$ cat config.mk
export PLATFORM = asap7
export DESIGN_NAME = lsu_mem_initiator
export DESIGN_NICKNAME = d
export VERILOG_FILES = /design/src/rtl/lsu_mem_initiator.sv
export SDC_FILE = /design/constraint.sdc
export NUM_CORES = 1
export LEC_CHECK = 0
export ABC_AREA = 1
export ABC_CLOCK_PERIOD_IN_PS = 197
export BUFFER_PORTS_ARGS = -buffer_cell BUFx2_ASAP7_75t_R
export CAP_MARGIN = 30
export CORE_MARGIN = 1
export CORE_UTILIZATION = 53
export CORNER = BC
export CTS_CLUSTER_SIZE = 16
export DETAILED_ROUTE_END_ITERATION = 7
export PLACE_DENSITY = 0.89
export SETUP_SLACK_MARGIN = 2.0
export SLEW_MARGIN = 25
export SYNTH_ARGS = -nofsm -noshare
export SYNTH_HDL_FRONTEND = slang
export SYNTH_SLANG_ARGS = --single-unit
$ cat constraint.sdc
# times in ps, capacitances in fF
create_clock -name clk -period 197 [get_ports clk]
set_input_delay 9.85 -clock clk [delete_from_list [all_inputs] [get_ports clk]]
set_output_delay 9.85 -clock clk [all_outputs]
set_load 2 [all_outputs]
$ cat src/rtl/lsu_mem_initiator.sv
// lsu_mem_initiator: load/store initiator for a synchronous-read data memory.
// Optional MISALIGN_TRAP_EN turns misaligned half/word accesses into error responses.
module lsu_mem_initiator #(
  parameter int          WORD_IDX_W = 8,
  parameter int          MEM_ADDR_W = 12,
  parameter logic [31:0] BASE_ADDR  = 32'h0000_0000
) (
  input  logic                  clk,
  input  logic                  rst,
  input  logic                  req_valid,
  output logic                  req_ready,
  input  logic                  req_we,
  input  logic [1:0]            req_size,
  input  logic                  req_unsigned,
  input  logic [31:0]           req_addr,
  input  logic [31:0]           req_wdata,
  output logic                  resp_valid,
  output logic [31:0]           resp_rdata,
  output logic                  resp_err,
  output logic                  mem_write,
  output logic [3:0]            byte_en,
  output logic [MEM_ADDR_W-1:0] write_addr,
  output logic [MEM_ADDR_W-1:0] read_addr,
  output logic [31:0]           write_data,
  input  logic [31:0]           read_data
);
  typedef enum logic [2:0] {IDLE, WR, RD, FMT, RESP} state_t;
  state_t state_q, state_d;
  logic [1:0] size_q, size_d, lane_q, lane_d;
  logic uns_q, uns_d;
  logic resp_valid_q, resp_valid_d, resp_err_q, resp_err_d, mem_write_q, mem_write_d;
  logic [31:0] resp_rdata_q, resp_rdata_d, write_data_q, write_data_d;
  logic [3:0] byte_en_q, byte_en_d;
  logic [MEM_ADDR_W-1:0] write_addr_q, write_addr_d, read_addr_q, read_addr_d;
  logic [MEM_ADDR_W-1:0] idx;
  logic out_range, misalign, err;
  logic [3:0] be;
  logic [31:0] wd, load_val;
  logic [7:0] ld_b;
  logic [15:0] ld_h;
  assign idx = {{(MEM_ADDR_W-WORD_IDX_W){1'b0}}, req_addr[WORD_IDX_W+1:2]};
  assign out_range = req_addr[31:WORD_IDX_W+2] != BASE_ADDR[31:WORD_IDX_W+2];
`ifdef MISALIGN_TRAP_EN
  assign misalign = (req_size == 2'b01 && req_addr[0]) || (req_size == 2'b10 && |req_addr[1:0]);
`else
  assign misalign = 1'b0;
`endif
  assign err = req_size == 2'b11 || out_range || misalign;
  assign be = req_size == 2'b00 ? 4'b0001 << req_addr[1:0] :
              req_size == 2'b01 ? (req_addr[1] ? 4'b1100 : 4'b0011) : 4'b1111;
  assign wd = req_size == 2'b00 ? {4{req_wdata[7:0]}} :
              req_size == 2'b01 ? {2{req_wdata[15:0]}} : req_wdata;
  assign ld_b = read_data[{lane_q, 3'b000} +: 8];
  assign ld_h = read_data[{lane_q[1], 4'b0000} +: 16];
  assign load_val = size_q == 2'b00 ? {{24{~uns_q & ld_b[7]}}, ld_b} :
                    size_q == 2'b01 ? {{16{~uns_q & ld_h[15]}}, ld_h} : read_data;
  always_comb begin
    state_d = state_q;
    size_d = size_q;
    lane_d = lane_q;
    uns_d = uns_q;
    resp_valid_d = 1'b0;
    resp_err_d = 1'b0;
    resp_rdata_d = '0;
    mem_write_d = 1'b0;
    byte_en_d = '0;
    write_data_d = write_data_q;
    write_addr_d = write_addr_q;
    read_addr_d = read_addr_q;
    case (state_q)
      IDLE: if (req_valid) begin
        size_d = req_size;
        lane_d = req_addr[1:0];
        uns_d = req_unsigned;
        if (err) begin
          state_d = RESP;
          resp_valid_d = 1'b1;
          resp_err_d = 1'b1;
        end else if (req_we) begin
          state_d = WR;
          mem_write_d = 1'b1;
          byte_en_d = be;
          write_data_d = wd;
          write_addr_d = idx;
        end else begin
          state_d = RD;
          read_addr_d = idx;
        end
      end
      WR: begin
        state_d = RESP;
        resp_valid_d = 1'b1;
      end
      RD: state_d = FMT;
      FMT: begin
        state_d = RESP;
        resp_valid_d = 1'b1;
        resp_rdata_d = load_val;
      end
      default: state_d = IDLE;
    endcase
  end
  always_ff @(posedge clk) begin
    if (!rst) begin
      state_q <= IDLE;
      size_q <= '0;
      lane_q <= '0;
      uns_q <= 1'b0;
      resp_valid_q <= 1'b0;
      resp_err_q <= 1'b0;
      resp_rdata_q <= '0;
      mem_write_q <= 1'b0;
      byte_en_q <= '0;
      write_data_q <= '0;
      write_addr_q <= '0;
      read_addr_q <= '0;
    end else begin
      state_q <= state_d;
      size_q <= size_d;
      lane_q <= lane_d;
      uns_q <= uns_d;
      resp_valid_q <= resp_valid_d;
      resp_err_q <= resp_err_d;
      resp_rdata_q <= resp_rdata_d;
      mem_write_q <= mem_write_d;
      byte_en_q <= byte_en_d;
      write_data_q <= write_data_d;
      write_addr_q <= write_addr_d;
      read_addr_q <= read_addr_d;
    end
  end
  assign req_ready = state_q == IDLE;
  assign resp_valid = resp_valid_q;
  assign resp_err = resp_err_q;
  assign resp_rdata = resp_rdata_q;
  assign mem_write = mem_write_q;
  assign byte_en = byte_en_q;
  assign write_data = write_data_q;
  assign write_addr = write_addr_q;
  assign read_addr = read_addr_q;
endmodule

==> out/qor.yml, run 1 <==
gp_congestion: 0.575
critical_path.cell_chain: "AND3x1, NAND2x2, BUFx24, OAI21x1, AOI21x1"
place_area_um2: 95.8
cp_slowest_stage_delay_ps: 49
die_area_um2: 205
fp.dieH_um: 14.3
io_pins: 199
fin_crit_sh_pct: 96.6
first_pass_iters: 3
crit_fanout: 52
p_clk_share_pct: 28.7
rsz0062_at_grt: "no"
die_x_um: 14.3
final-setup-viol-count: 0
holdPathEnd: "lane_q[1]$_SDFFE_PN0P_"
clock_latency_ps: 48
r2r_slack_ps: 7
yosysUniqueCellTypes: 25
dpl.hpwl_um: 1380
overflow: 0
synthFlopType: "DFFHQNx1"
wl_per_cell_um: 1.86
slew_viol_final: 0
ant_nets: 0
ys_warn_count: 1
postSynthAreaPerCell_um2: 0.125
syn_area_um2: 80.5
slowest_stage: "DFFHQNx1"
grt_util_all_layers_pct: 11.7
clkSinkCount: 95
path_class: "reg2reg"
ys_ff_latch: 95
critPathTopFamily: "flip-flops"
layout-drive-gt1-share_pct: 49.3
swShare_pct: 28.3
power.share.combinational_pct: 24.1
drt_iter0_drc: 129
tightest_slew_ps: 162
cap_viol_max_count: 0
nFillCells: 678
final_cell_mix: "BUFx2 (315), INVx1 (99), DFFHQNx1 (95), OA21x2 (79), AOI21x1 (76)"
worstHoldStart: "req_addr[1]"
crit_path_start_kind: "flip-flop"
grt_pass1_wl_um: 3140
portBuffers: 190
grt_max_degree: 53
cts_tree: "built"
leakagePower_nw: 66.4
drt_wl_total_um: 1940
power.density_mw_per_mm2: 14500
vias: 6833
numCtsBuffers: 9
postSynth.asyncResetShare_pct: 0
min_period_ps: 190
diodes: 0
critical_path_arrival_ps: 235
timing.fmax_ghz: 5.26
p_seq_share_pct: 47.2
final_cells: 1042
cts_root_buf: "BUFx4"
syn_inst: 645
crit_buf_inv: 1
required_ps: 241
reg2reg_from: "state_q[1]$_SDFFE_PN0P_"
outcome: "completed"
fin_skew_ps: 2.72
clkTransAtPathRegs_ps: 20
viasPerCell: 6.56
multiInputGateArea_um2: 44.4
final_util_pct: 71.5
cts.path.max_buffers: 2
slew_headroom_pct: 49.3
grt_pass1_vias: 6531
min_path_type: "in2reg"
p_int_mw: 1.11
numPlacedInstances: 904
r2r_cells: 5
yosysSeqAreaShare_pct: 34.4
r2r_end: "write_data[12]$_SDFFE_PN0P_"
drc: 0
final_common_cell: "BUFx2"
core-area_um2: 149
seqCellArea_um2: 27.7
initial_utilization_pct: 54.1
p_switching_mw: 0.439
final_hold_viol_count: 0
cts.htree.levels: 3
setup_tns_ps: 0
irDropWorstVdd_mv: 4.82
synthToLayoutAreaGrowth_pct: 32.3
num-nets-final: 1050
worstSetupEndpointType: "flip-flop"
placementRows: 45
finalInstanceArea_um2: 107
holdPathStages: 4
## power by group through the flow
stage	Sequential (mW)	Combinational, mW	Clock, mW
finish	0.731	0.374	0.444
CTS	0.731	0.370	0.446
global route	0.730	0.387	0.465
detailed placement	0.760	0.315	0
floorplan	0.759	0.232	0
global placement	0.760	0.314	0
## timing repair
action,4_1_cts,5_1_grt
endpoints found under the setup margin,0,1
endpoints found under the hold margin,86,0
gates resized for setup,0,1
setup buffers,0,0
hold buffers,122,0
## how the worst max path moves through the flow
stage / startpoint / endpoint / cells past startpoint
2_1_floorplan: lane_q[1]$_SDFFE_PN0P_ / resp_rdata[18]$_SDFF_PN0_ / 9
3_3_place_gp: size_q[0]$_SDFFE_PN0P_ / resp_rdata[20]$_SDFF_PN0_ / 6
3_5_place_dp: size_q[0]$_SDFFE_PN0P_ / resp_rdata[25]$_SDFF_PN0_ / 6
4_1_cts: size_q[0]$_SDFFE_PN0P_ / resp_rdata[14]$_SDFF_PN0_ / 6
5_1_grt: size_q[0]$_SDFFE_PN0P_ / resp_rdata[22]$_SDFF_PN0_ / 6
6_report: state_q[1]$_SDFFE_PN0P_ / write_data[12]$_SDFFE_PN0P_ / 5
## synthesized netlist by cell type, types with 5 or more instances
cell type	count	area (um^2)
OA21x2	79	8.06
NAND2x1	37	3.24
AND2x2	28	2.45
AOI21x1	76	8.86
OAI21x1	59	6.88
NAND3x1	48	7.70
AO21x1	18	1.57
INVx2	5	0.292
AO221x1	8	1.17
INVx1	100	4.37
DFFHQNx1	95	27.7
BUFx3	9	0.787
NOR2x1	34	2.97
BUFx2	35	2.55
## metrics by stage
| stage | worst slack, ps | hold slack [ps] | power (mW) |
|---|---|---|---|
| final | 6.77 | 1.63 | 1.55 |
| after global routing | 4.70 | 0.170 | 1.58 |
| after CTS | 12.1 | 0.224 | 1.55 |
| after detailed placement | 19.2 | 28.6 | 1.07 |
| after global placement | 20.9 | 28.7 | 1.07 |
| after floorplan | 12.9 | 13.8 | 0.991 |
## registers in the layout, summed over array words and instances, names as in the netlist
signal / count
resp_rdata: 32
write_data: 32
read_addr: 8
write_addr: 8
byte_en: 4
state_q: 3
lane_q: 2
size_q: 2
mem_write: 1
resp_err: 1
resp_valid: 1
uns_q: 1
## tightest hold or removal path, delay by kind of cell
family	cells	cell delay, ps
AO/OA/AOI/OAI	2	27
buffers and inverters	2	25
## kinds of logic (layout without fill, tap and decap cells)
| family | count (synthesis) | count (layout) | synth area share [%] |
|---|---|---|---|
| AOI/OAI and AO/OA | 243 | 243 | 33.5 |
| and+or+nand+nor | 153 | 153 | 21.3 |
| buffers and inverters | 153 | 453 | 10.7 |
| DFF | 95 | 95 | 34.4 |
| other | 1 | 8 | 0.0543 |
## layout make-up
| cell class | instances | share of cell area (%) |
|---|---|---|
| clock inverter | 2 | 0.137 |
| sequential | 95 | 26.0 |
| timing repair buffer | 331 | 23.5 |
| multi-input combinational | 396 | 41.6 |
| clock buffer | 14 | 1.51 |
| tie | 8 | 0.328 |
| tap | 90 | 2.46 |
| inverter | 106 | 4.47 |
## per-layer routing
metal / wire length (um) / share of wire, % / vias up / GRT usage [%]
M1: - / - / 2693 / -
M2: 675 / 35 / 3510 / 24.8
M3: 958 / 49 / 510 / 23.6
M4: 213 / 11 / 120 / 4.23
M5: 96 / 4.9 / 0 / 4.24
M6: 0 / 0 / 0 / 0
M7: 0 / 0 / - / 0
Note: power is estimated with default switching activity, not from simulation.
==> run 2, diff against run 1 <==
Settings changed: ABC_CLOCK_PERIOD_IN_PS 197 to 220, CORE_UTILIZATION 53 to 57, PLACE_DENSITY 0.89 to 0.94.
Clock period 197 ps to 220 ps, I/O delays scaled along.
==> out/qor.yml, run 2 (synthesis gave the netlist of run 1 again) <==
first_pass_iters: 4  # +1
critPathTopFamily: "buffers and inverters"
clkSinkCount: 95  # unchanged
worst_slack_ps: 13.3  # +6.51 ps
final_util_pct: 78.5  # +6.9 points
placementRows: 43  # -4.4%
cts.htree.levels: 3  # unchanged
fin_skew_ps: 2.89  # +0.176 ps
critical_path_arrival_ps: 249  # +14 ps
preCtsSetupSlack_ps: 30.2  # +11.0 ps
grt_max_degree: 56  # +5.7%
timing.fmax_ghz: 4.84  # -8.0%
drt_wl_total_um: 2170  # +11%
multiInputGateArea_um2: 44.3  # -0.13%
overflow: 0  # unchanged
irDropWorstVdd_mv: 5.64  # +17%
numPlacedInstances: 899  # -0.55%
setup.worst_path.end: "resp_rdata[13]$_SDFF_PN0_"
place_area_um2: 96.1  # +0.27%
drt_iter0_drc: 98  # -24%
r2r_end: "resp_rdata[13]$_SDFF_PN0_"
ant_nets: 0  # unchanged
p_total_mw: 1.47  # -5.1%
viasPerCell: 6.76  # +3.1%
synthToLayoutAreaGrowth_pct: 33.8
grt_util_all_layers_pct: 13.8  # +2.1 points
die_area_um2: 193  # -6.1%
worstSetupEndpointType: "flip-flop"
grt_pass1_vias: 6941  # +6.3%
min_path_type: "in2reg"
nFillCells: 524  # -23%
setup_tns_ps: 0  # unchanged
portBuffers: 190  # unchanged
cts_root_buf: "BUFx4"
power.density_mw_per_mm2: 13600  # -6.1%
slew_viol_final: 0  # unchanged
reg2reg_from: "state_q[2]$_SDFFE_PN0P_"
core-area_um2: 137  # -7.8%
diodes: 0  # unchanged
finalHoldWorstSlack_ps: 1.46  # -0.173 ps
gp_congestion: 0.579  # +0.63%
dpl.hpwl_um: 1410  # +2.2%
cts_tree: "built"
cts.path.max_buffers: 2  # unchanged
critical_path.cell_chain: "INVx1, OR3x2, NOR2x2, INVx2, AOI21x1, BUFx2"
rsz0062_at_grt: "no"
final_common_cell: "BUFx2"
final_hold_viol_count: 0  # unchanged
final_cells: 1042  # unchanged
critPathLaunch: "state_q[2]$_SDFFE_PN0P_"
required_ps: 262  # +21 ps
num-nets-final: 1054  # +0.38%
outcome: "completed"
seqCellArea_um2: 27.7  # unchanged
r2r_cells: 6  # +1
vias: 7044  # +3.1%
r2r_slack_ps: 13  # +7 ps
initial_utilization_pct: 58.6  # +4.6 points
crit_buf_inv: 3  # +2
leakagePower_nw: 67.4  # +1.5%
postCtsSetupBuffers: 0  # unchanged
cp.depth: 6  # +1
drc: 0  # unchanged
slew_headroom_pct: 61.8  # +12 points
wl_per_cell_um: 2.08  # +11%
layout-drive-gt1-share_pct: 49.4  # +0.11 points
clock_latency_ps: 50  # +2 ps
grt_pass1_wl_um: 3420  # +8.8%
fp.dieH_um: 13.9  # -3.1%
io_pins: 199  # unchanged
clkTransAtPathRegs_ps: 26  # +6 ps
min_period_ps: 207  # +16.5 ps
crit_path_start_kind: "flip-flop"
fin_crit_sh_pct: 94.0  # -2.6 points
tightest_slew_ps: 122  # -39.9 ps
final_cell_mix: "BUFx2 (317), INVx1 (99), DFFHQNx1 (95), OA21x2 (79), AOI21x1 (76)"
numCtsBuffers: 9  # unchanged
cap_viol_max_count: 0  # unchanged
path_class: "reg2reg"
cp_slowest_stage_delay_ps: 48  # about the same
slowest_stage: "INVx2"
final-setup-viol-count: 0  # unchanged
die_x_um: 13.9  # -3.1%
finalInstanceArea_um2: 108  # +1.1%
crit_fanout: 24  # -54%
[run 2: cell types whose count changed in the layout (fill, tap and decap cells not counted), sizes merged]
cell     change
BUF          +1
INV          +2
CKINVDC      +1
[run 2: worst min-delay path by stage]
| stage | startpoint | endpoint | slack, ps | depth (start not counted) |
|---|---|---|---|---|
| finish | read_data[5] | resp_rdata[5]$_SDFF_PN0_ | 1 | 4 |
| global route | read_data[5] | resp_rdata[5]$_SDFF_PN0_ | -0.1 | 4 |
| CTS | rst | resp_valid$_SDFF_PN0_ | 0.2 | 5 |
| detailed placement | read_data[13] | resp_rdata[13]$_SDFF_PN0_ | 30 | 3 |
| global placement | read_data[13] | resp_rdata[13]$_SDFF_PN0_ | 30 | 3 |
| floorplan | read_data[10] | resp_rdata[10]$_SDFF_PN0_ | 15 | 2 |
[run 2: worst min-delay path, delay by kind of cell]
kind / cells / cell delay [ps]
AOI/OAI and AO/OA: 2 / 31
buffers and inverters: 2 / 24
[run 2: routing by layer]
| layer | wire length, um | GRT usage (%) | vias up |
|---|---|---|---|
| M3 | 1090 | 29.3 | 605 |
| M6 | 0 | 0 | 0 |
| M2 | 650 | 27.3 | 3589 |
| M4 | 270 | 4.08 | 149 |
| M1 | - | - | 2701 |
| M7 | 0 | 0 | - |
| M5 | 153 | 6.81 | 0 |
[run 2: power breakdown]
group          switching [mW]  internal (mW)  leakage (nW)
combinational           0.176          0.167          50.0
clock                   0.262          0.210          1.81
sequential            0.00502          0.650          15.6
total                   0.443           1.03          67.4
[run 2: cell type report]
cell class / instances / area share, %
clock inverter: 5 / 0.704
tie: 8 / 0.325
inverter: 106 / 4.43
clock buffer: 11 / 1.48
tap: 86 / 2.33
multi-input combinational: 396 / 41.1
timing repair buffer: 335 / 23.9
sequential: 95 / 25.7
[run 2: what timing repair did]
| item | CTS | global route |
|---|---|---|
| endpoints found under the hold margin | 94 | 2 |
| gates resized for setup | 0 | 0 |
| hold buffers | 125 | 2 |
| endpoints found under the setup margin | 0 | 0 |
==> run 3, diff against run 2 <==
Settings changed: PLACE_DENSITY 0.94 to 0.88.
==> out/qor.yml, run 3 (synthesis gave the netlist of run 1 again) <==
grt_use_m2_pct: 26.3  # -0.94 points
p_total_mw: 1.46  # -0.40%
grt_max_degree: 51  # -8.9%
final-setup-viol-count: 0  # unchanged
cts_root_buf: "BUFx4"
timing.fmax_ghz: 4.91  # +1.4%
io_pins: 199  # unchanged
first_pass_iters: 4  # unchanged
initial_utilization_pct: 58.6  # unchanged
clkSinkCount: 95  # unchanged
drc: 0  # unchanged
power.density_mw_per_mm2: 13700  # +0.14%
worstSetupEndpointType: "flip-flop"
synthToLayoutAreaGrowth_pct: 33.1
tightest_slew_ps: 180  # +57.4 ps
clkTransAtPathRegs_ps: 23  # -3 ps
final_hold_viol_count: 0  # unchanged
grtUsagem4_pct: 4.80  # +0.72 points
fin_crit_sh_pct: 92.6  # -1.3 points
final_cell_mix: "BUFx2 (316), INVx1 (99), DFFHQNx1 (95), OA21x2 (79), AOI21x1 (76)"
required_ps: 263  # about the same
layout-drive-gt1-share_pct: 49.3  # -0.11 points
grt_pass1_wl_um: 3320  # -2.8%
fin_skew_ps: 2.93  # +0.0417 ps
drt_iter0_drc: 132  # +35%
cap_viol_max_count: 0  # unchanged
ant_nets: 0  # unchanged
cts.path.max_buffers: 2  # unchanged
vias: 7019  # -0.35%
viasPerCell: 6.75  # -0.16%
core-area_um2: 137  # unchanged
grt_pass1_vias: 6892  # -0.71%
min_path_type: "in2reg"
leakagePower_nw: 67.0  # -0.65%
crit_fanout: 24  # unchanged
path_class: "reg2reg"
min_period_ps: 204  # -2.92 ps
grt_util_all_layers_pct: 13.3  # -0.49 points
cts.htree.levels: 3  # unchanged
rsz0062_at_grt: "no"
cts_tree: "built"
nFillCells: 575  # +9.7%
dpl.hpwl_um: 1450  # +2.4%
cts_resized: 0  # unchanged
irDropWorstVdd_mv: 5.28  # -6.4%
crit_path_start_kind: "flip-flop"
die_x_um: 13.9  # unchanged
fp.dieH_um: 13.9  # unchanged
wl_per_cell_um: 2.01  # -3.3%
outcome: "completed"
slew_viol_final: 0  # unchanged
drt_wl_total_um: 2090  # -3.5%
die_area_um2: 193  # unchanged
diodes: 0  # unchanged
slew_headroom_pct: 43.8  # -18 points
numCtsBuffers: 9  # unchanged
portBuffers: 190  # unchanged
setup_tns_ps: 0  # unchanged
grt-busiest-layer: "M3"
gp_congestion: 0.606  # +4.7%
use_m3_pct: 28.1  # -1.2 points
critical_path_arrival_ps: 247  # -2 ps
clock_latency_ps: 49  # about the same
placementRows: 43  # unchanged
overflow: 0  # unchanged
final_common_cell: "BUFx2"
num-nets-final: 1052  # -0.19%
[run 3: final timing paths]
path / from / to / slack [ps] / depth (start not counted)
setup / recovery: state_q[2]$_SDFFE_PN0P_ / resp_rdata[12]$_SDFF_PN0_ / 16 / 6
hold reg to reg: write_data[28]$_SDFFE_PN0P_ / write_data[28]$_SDFFE_PN0P_ / 43 / 3
setup reg to reg: state_q[2]$_SDFFE_PN0P_ / resp_rdata[12]$_SDFF_PN0_ / 16 / 6
hold / removal: read_data[28] / resp_rdata[28]$_SDFF_PN0_ / 2 / 5
[run 3: cell type report]
type	instances	area, um^2	share of cell area [%]
flip-flops and latches	95	27.7	25.9
clock inverters	2	0.190	0.177
clock buffers	14	2.01	1.88
well taps	86	2.51	2.34
inverters	106	4.77	4.45
repair buffers	333	25.3	23.6
multi-input cells	396	44.3	41.4
tie cells	8	0.350	0.327
[run 3: per-layer routing]
layer	vias up	routed length (um)
M2	3553	632
M1	2697	-
M5	0	130
M3	626	1050
M6	0	0
M4	143	274
M7	-	0
[run 3: timing repair]
| item | in CTS | in global routing |
|---|---|---|
| hold buffers | 123 | 2 |
| hold endpoints to repair | 88 | 2 |
| setup buffers | 0 | 0 |
[run 3: where the power goes]
group / leakage [nW] / internal, mW / total (mW) / switching [mW]
registers: 15.6 / 0.650 / 0.654 / 0.00397
logic: 49.5 / 0.164 / 0.340 / 0.176
clock network: 1.88 / 0.243 / 0.470 / 0.228
total: 67.0 / 1.06 / 1.46 / 0.407
[run 3: per-stage QoR]
| stage | setup slack (ps) | cell area (um^2) | util, % | hold slack (ps) | std cells |
|---|---|---|---|---|---|
| 2_1_floorplan | 35.9 | 80.8 | - | 15.0 | 652 |
| 3_3_place_gp | 39.1 | 95.8 | 69.8 | 29.9 | 899 |
| 3_5_place_dp | 35.1 | 95.8 | 69.8 | 29.8 | 899 |
| 4_1_cts | 21.4 | 107 | 77.9 | 0.575 | 1038 |
| 5_1_grt | 10.6 | 107 | 78.0 | 0.0583 | 1040 |
| 6_report | 16.2 | 107 | 78.0 | 1.89 | 1040 |
[run 3: worst max-delay path, cell delays in order, from the launching register on]
cell	delay [ps]
DFFHQNx1	45
INVx1	8
OR3x2	31
NOR2x2	20
INVx2	42
AOI21x1	21
BUFx2	17
